**src/rtl/fetch_stage.sv**
```systemverilog
// fetch_stage: IF stage with IDLE/FETCH/DRAIN sequencing, redirect priority and the IF/ID register.
// Define FETCH_PERF_CNT_EN to add the PerfStallCnt stall-cycle counter port.
module fetch_stage (
   input  logic        Clk,
   input  logic        Reset,
   input  logic        Stall,
   input  logic        Flush,
   input  logic        BranchTaken,
   input  logic [31:0] BranchTarget,
   input  logic        JrTaken,
   input  logic [31:0] JrTarget,
   input  logic        Jump,
   input  logic [31:0] JumpTarget,
   output logic        IMemReq,
   output logic [31:0] IMemAddr,
   input  logic        IMemReady,
   input  logic [31:0] IMemData,
   output logic [31:0] ID_PCAddResult,
   output logic [31:0] ID_Instruction,
   output logic        ID_Valid
`ifdef FETCH_PERF_CNT_EN
   ,
   output logic [31:0] PerfStallCnt
`endif
);

   localparam logic [1:0] IDLE  = 2'd0;
   localparam logic [1:0] FETCH = 2'd1;
   localparam logic [1:0] DRAIN = 2'd2;

   logic [1:0]  state;
   logic [31:0] pc;
   logic [31:0] pend_target;
   logic [31:0] sel_target;
   logic [31:0] pc_plus4;
   logic        redirect;

   // Older stages in the pipe win: MEM branch, then EX jr, then ID jump.
   always_comb begin
      redirect = BranchTaken | JrTaken | Jump;
      if (BranchTaken)
         sel_target = BranchTarget;
      else if (JrTaken)
         sel_target = JrTarget;
      else
         sel_target = JumpTarget;
   end

   assign pc_plus4 = pc + 32'd4;
   assign IMemReq  = (state != IDLE);
   assign IMemAddr = pc;

   always_ff @(posedge Clk or negedge Reset) begin
      if (!Reset) begin
         state          <= IDLE;
         pc             <= '0;
         pend_target    <= '0;
         ID_Instruction <= '0;
         ID_PCAddResult <= '0;
         ID_Valid       <= 1'b0;
      end else begin
         case (state)
            IDLE: state <= FETCH;
            FETCH: begin
               if (redirect) begin
                  ID_Valid <= 1'b0;
                  if (IMemReady) begin
                     pc <= sel_target;
                  end else begin
                     pend_target <= sel_target;
                     state       <= DRAIN;
                  end
               end else if (Flush) begin
                  // Word accepted but killed: still step past it.
                  ID_Valid <= 1'b0;
                  if (IMemReady && !Stall)
                     pc <= pc_plus4;
               end else if (!Stall) begin
                  if (IMemReady) begin
                     ID_Instruction <= IMemData;
                     ID_PCAddResult <= pc_plus4;
                     ID_Valid       <= 1'b1;
                     pc             <= pc_plus4;
                  end else begin
                     ID_Valid <= 1'b0;
                  end
               end
            end
            DRAIN: begin
               // The outstanding request at the old PC must complete before retargeting.
               ID_Valid <= 1'b0;
               if (IMemReady) begin
                  pc    <= redirect ? sel_target : pend_target;
                  state <= FETCH;
               end else if (redirect) begin
                  pend_target <= sel_target;
               end
            end
            default: state <= IDLE;
         endcase
      end
   end

`ifdef FETCH_PERF_CNT_EN
   function automatic logic [31:0] sat_inc(input logic [31:0] v);
      return (v == 32'hFFFF_FFFF) ? v : v + 32'd1;
   endfunction

   always_ff @(posedge Clk or negedge Reset) begin
      if (!Reset)
         PerfStallCnt <= '0;
      else if (state != IDLE && (Stall || !IMemReady || state == DRAIN))
         PerfStallCnt <= sat_inc(PerfStallCnt);
   end
`endif

endmodule
```
**config.mk**
```make
export PLATFORM = asap7
export DESIGN_NAME = fetch_stage
export DESIGN_NICKNAME = d
export VERILOG_FILES = /design/src/rtl/fetch_stage.sv
export SDC_FILE = /design/constraint.sdc
export NUM_CORES = 1
export LEC_CHECK = 0
export BUFFER_PORTS_ARGS = -buffer_cell BUFx2_ASAP7_75t_R
export CAP_MARGIN = 15
export CORE_ASPECT_RATIO = 0.75
export CORE_UTILIZATION = 59
export CORNER = TC
export DETAILED_ROUTE_END_ITERATION = 10
export PLACE_DENSITY = 0.95
export SLEW_MARGIN = 10
export SYNTH_ARGS = -nofsm -noshare
export SYNTH_HDL_FRONTEND = slang
export SYNTH_SLANG_ARGS = --single-unit
```
**constraint.sdc**
```tcl
# times in ps, capacitances in fF
create_clock -name Clk -period 690 [get_ports Clk]
set_clock_uncertainty 10 [all_clocks]
set_input_delay 103.5 -clock Clk [delete_from_list [all_inputs] [get_ports Clk]]
set_output_delay 103.5 -clock Clk [all_outputs]
set_load 2 [all_outputs]
```
==> flow_metrics.tcl, run 1 <==
set metrics [dict create \
    yosys_most_used_dff "DFFASRHQNx1" \
    start_kind "input pin" \
    fmax_mhz 2130 \
    run_status "finished clean" \
    crit_top_cell "BUFx3" \
    syn_area_sq_um 117 \
    ys_seq_area_share_pct 42.5 \
    fp.dieW_um 18.2 \
    yosys-top-cells-area "DFFASRHQNx1, AO21x1, AND2x2" \
    dieArea_sq_um 259 \
    io_buffer_count 233 \
    synth_area_leader_cell "DFFASRHQNx1" \
    h-tree-depth 4 \
    rrSetupSlack_ps 247 \
    yosysWarnings 1 \
    fin_crit_sh_pct 68.2 \
    crit_chain "BUFx2, OR3x1, BUFx3, NOR3x1, BUFx3, OA211x2, AOI21x1" \
    holdBufCountCts 0 \
    clock_latency_ps 85 \
    final.min_clock_period_ps 471 \
    postSynthAreaPerCell_sq_um 0.131 \
    ys_ff_latch 131 \
    synth.distinct_cells 39 \
    rows 44 \
    cts_tree "built" \
    cts.clk_slew.worst_paths_ps 15 \
    worstSetupEndpointType "flip-flop" \
    cts.sink_count 131 \
    hold_violations 0 \
    leakage_nw 102 \
    dr.pass1.iters 4 \
    grt_pass1_vias 8451 \
    crit_path_max_fanout 68 \
    root_buffer "BUFx4" \
    coreArea_sq_um 192 \
    cp_slowest_stage_delay_ps 95 \
    preCtsSetupSlack_ps 177 \
    gp_congestion 0.579 \
    pin_count 234 \
    ctsResizeCount 0 \
    drc 0 \
    drv_cap 0 \
    grt_usage_pct 13.4 \
    dp.cells 1283 \
    wl_um 2860 \
    finalSetupViolations 0 \
    drt_iter0_drc 291 \
    cp_slowest_cell "OA211x2" \
    diodes 0 \
    drv_slew 0 \
    tightest_slew_ps 256 \
    rr_startpoint "state[0]" \
    hp-class "in -> async" \
    finalSetupTns_ps 0 \
    rsz0062_at_grt "no" \
    hold_ws_ps 33.9 \
    grt_overflow 0 \
    avgViaCountPerCell 7.19 \
    nets 1350 \
    synth_common_cells "INVx1, DFFASRHQNx1, AO21x1, AND2x2, BUFx2" \
    yosysMostFrequentCell "INVx1" \
    vias 9460 \
    power_density_nw_per_um2 7240 \
    dpl.hpwl_um 2160 \
    fin_ws_ps 219 \
    final_core_util_pct 74.1 \
    grt_pass1_wl_um 4430 \
    grt_max_degree 82 \
    synth_cells 890 \
    synthArstFlopShare_pct 100 \
    cts_inserted_buffers 17 \
    irDropWorstVdd_mv 4.05 \
    cts_setup_buffers 0 \
    max-slew-margin-rel_pct 20.0 \
    cts_buffer_depth 2 \
    critPathArrivalTime_ps 516 \
    drive_above_1_share_pct 37.6 \
    ant_nets 0 \
    worst-setup-path-type "in -> reg" \
    stdcell_count 1315 \
    synth_top_area_share_pct 42.5 \
    reg2regPathDepth 6 \
    start_util_pct 60.7 \
    syn_to_final_growth_pct 22.2 \
    die_y_um 14.2 \
    r2r-end "ID_PCAddResult[19]" \
    cp.required_ps 736 \
    routedWlPerCell_um 2.17 \
]
==> critical path, delay by kind of cell <==
family,cells,cell delay [ps]
buffers and inverters,3,155
and+or+nand+nor,2,88
AOI/OAI and AO/OA,2,109
==> cell type report <==
class	count	area, sq um
clock buffers	19	3.78
clock inverters	13	1.22
fillers	921	49.8
inverters	154	6.75
multi-input cells	539	55.4
flip-flops and latches	131	49.7
well taps	88	2.57
tie cells	131	5.73
repair buffers	240	17.6
==> worst max-delay path by stage <==
stage | from | endpoint | slack [ps]
detailed placement | BranchTaken | ID_PCAddResult[19] | 177
global placement | BranchTaken | ID_PCAddResult[19] | 181
CTS | BranchTaken | ID_PCAddResult[19] | 259
floorplan | BranchTaken | IMemAddr[28] | 338
global route | BranchTaken | ID_PCAddResult[19] | 217
finish | BranchTaken | ID_PCAddResult[19] | 219
==> per-stage QoR <==
step | cell area [sq um] | total power [mW]
final | 143 | 1.03
after global routing | 143 | 1.06
after CTS | 143 | 1.03
after detailed placement | 138 | 0.808
after global placement | 138 | 0.799
after floorplan | 122 | 0.699
==> cell usage in the layout (no fill, tap or decap), drive strengths merged <==
cell type  netlist  layout
OA222           10      10
AO222            3       3
XOR2             1       1
AOI221           2       2
OA211           27      27
OA31             2       2
OAI22           10      10
AOI21           17      17
DFFASRHQN      131     131
AO221            5       5
BUF             65     259
AO22             5       5
AND5             1       1
AND2            84      84
XNOR2           14      14
AO32             3       3
OA21            31      31
AO31             3       3
OR5             10      10
INV            154     167
AND3            15      15
OAI21           23      23
AO21           125     125
OR3             24      24
NOR2            34      34
AOI22            5       5
TIEHI            1     131
NAND2           52      52
NOR3             5       5
OR4             16      16
AO211            1       1
OR2             10      10
AND4             1       1
==> power by group <==
group          switching (mW)  total (mW)  internal, mW
registers              0.0851       0.404         0.319
logic                   0.206       0.405         0.198
clock network           0.101       0.224         0.123
==> layer usage <==
| metal | global-route usage (%) | wire length [um] | vias to the layer above |
|---|---|---|---|
| M1 | - | - | 3472 |
| M2 | 32.5 | 957 | 4941 |
| M3 | 24.1 | 1250 | 960 |
| M4 | 6.94 | 583 | 87 |
| M5 | 2.50 | 66 | 0 |
| M6 | 0 | 0 | 0 |
| M7 | 0 | 0 | - |
==> registers in the layout, indices dropped and copies added (netlist names) <==
name,cells
ID_Valid,1
IMemAddr,32
ID_PCAddResult,32
ID_Instruction,32
state,2
pend_target,32
==> cells by family (layout without fill, tap and decap cells) <==
family	count (synthesis)	in the layout	share of synthesized area, %
AOI/OAI and AO/OA	272	272	25.6
xor gates and xnor gates	15	15	2.07
buffers and inverters	219	426	10.0
DFF	131	131	42.5
other	1	131	0.0375
and+or+nand+nor	252	252	19.7
Power figures use the tool's default switching activity.
==> inputs of run 2 (changes only) <==
CORE_UTILIZATION = 50   (was 59)
PLACE_DENSITY = 0.9   (was 0.95)
clock period = 418 ps   (was 690 ps; I/O delays follow)
==> flow_metrics.tcl, run 2 (synthesized netlist as in run 1, its figures left out) <==
set metrics [dict create \
    max-slew-margin-rel_pct 39.4 \
    clock_latency_ps 85 \
    root_buffer "BUFx4" \
    dr.pass1.iters 4 \
    fp.dieW_um 19.6 \
    rows 48 \
    crit_path_max_fanout 11 \
    cp.required_ps 469 \
    h-tree-depth 4 \
    grt_pass1_wl_um 4430 \
    io_buffer_count 233 \
    power_mw 1.73 \
    hp-class "in -> async" \
    m2_length_um 1100 \
    leakage_nw 105 \
    die_y_um 15.2 \
    crit_top_cell "OR3x1" \
    seqCellArea_sq_um 49.7 \
    routedWlPerCell_um 2.17 \
    grt_pass1_vias 8285 \
    gp_congestion 0.594 \
    cts.clk_slew.worst_paths_ps 15 \
    drt_iter0_drc 277 \
    dieArea_sq_um 299 \
    m3_length_um 1220 \
    fmax_mhz 2650 \
    cts_setup_buffers 0 \
    hold_ws_ps 3.28 \
    ant_nets 0 \
    worst-setup-path-type "reg -> reg" \
    grt_usage_pct 11.7 \
    grt_max_degree 68 \
    cp_slowest_cell "OR5x1" \
    multi_input_area_sq_um 55.4 \
    diodes 0 \
    ctsResizeCount 0 \
    fill_cells 1120 \
    grt_overflow 0 \
    power_density_nw_per_um2 11900 \
    final.min_clock_period_ps 377 \
    irDropWorstVdd_mv 4.34 \
    avgViaCountPerCell 7.10 \
    cts.sink_count 131 \
    rsz0062_at_grt "no" \
    coreArea_sq_um 228 \
    syn_to_final_growth_pct 24.3 \
    fin_crit_sh_pct 90.3 \
    finalSetupTns_ps 0 \
    nets 1371 \
    drc 0 \
    cts_buffer_depth 2 \
    dr_wl_m4_um 537 \
    finalSetupViolations 0 \
    worstSetupEndpointType "flip-flop" \
    cp_slowest_stage_delay_ps 88 \
    critPathArrivalTime_ps 428 \
    drive_above_1_share_pct 38.6 \
    pin_count 234 \
    drv_cap 0 \
    hold_violations 0 \
    start_util_pct 51.2 \
    cts_tree "built" \
    run_status "finished clean" \
    wl_um 2920 \
    crit_chain "OR5x1, OR3x1, OR3x1, OA222x2, OAI22x1" \
    cts_inserted_buffers 17 \
    drv_slew 0 \
    layout.cells.most_common "BUFx2" \
    start_kind "flip-flop" \
    most-common-layout-cells "BUFx2, INVx1, DFFASRHQNx1, TIEHIx1, AO21x1" \
    tightest_slew_ps 194 \
    rrSetupSlack_ps 41 \
    vias 9538 \
    dpl.hpwl_um 2260 \
]
[run 2: changes by cell type in the layout (fill, tap and decap cells not counted), sizes merged]
cell | before | now
INV | 167 | 163
BUF | 259 | 284
[run 2: path summary, 6_finish.rpt]
path,from,end,depth (start not counted)
max,IMemAddr[4],IMemAddr[28],5
min,Reset,ID_Instruction[31],2
max reg2reg,IMemAddr[4],IMemAddr[28],5
min reg2reg,ID_PCAddResult[8],ID_PCAddResult[8],1
max in group asynchronous,Reset,pend_target[20],3
min in group Clk,IMemData[29],ID_Instruction[29],3
[run 2: per-layer routing]
layer  global-route usage (%)  share of wire, %
M2                       30.0                38
M3                       19.7                42
M4                       6.57                18
M5                       1.87               2.1
M6                          0                 0
M7                          0                 0
[run 2: metrics by stage]
step	setup slack, ps	util [%]	cell area (sq um)	cells
after floorplan	88.2	-	122	1020
after global placement	54.0	61.2	140	1309
after detailed placement	47.8	61.2	140	1309
after CTS	43.7	63.5	145	1342
after global routing	33.5	63.6	145	1344
final	40.7	63.6	145	1344
[run 2: critical path: cells and delay by family (launching register included)]
family | cells | cell delay [ps]
AO/OA/AOI/OAI | 2 | 53
flip-flops | 1 | 76
AND/OR/NAND/NOR | 3 | 211
[run 2: report_power, final]
part	internal [mW]	leakage [nW]	total [mW]	switching, mW
logic	0.334	75.5	0.687	0.352
registers	0.526	22.2	0.659	0.133
clock network	0.226	7.47	0.385	0.160
[run 2: cell type report]
class / instances / area share, %
multi-input combinational: 539 / 38.1
sequential: 131 / 34.2
timing repair buffer: 261 / 13.5
inverter: 154 / 4.65
tie: 131 / 3.95
clock buffer: 23 / 3.03
tap: 96 / 1.93
clock inverter: 9 / 0.563
[run 2: timing repair]
action                                 CTS  global route
hold buffers                             1             2
endpoints found under the hold margin    3             2
setup endpoints to repair                0             0
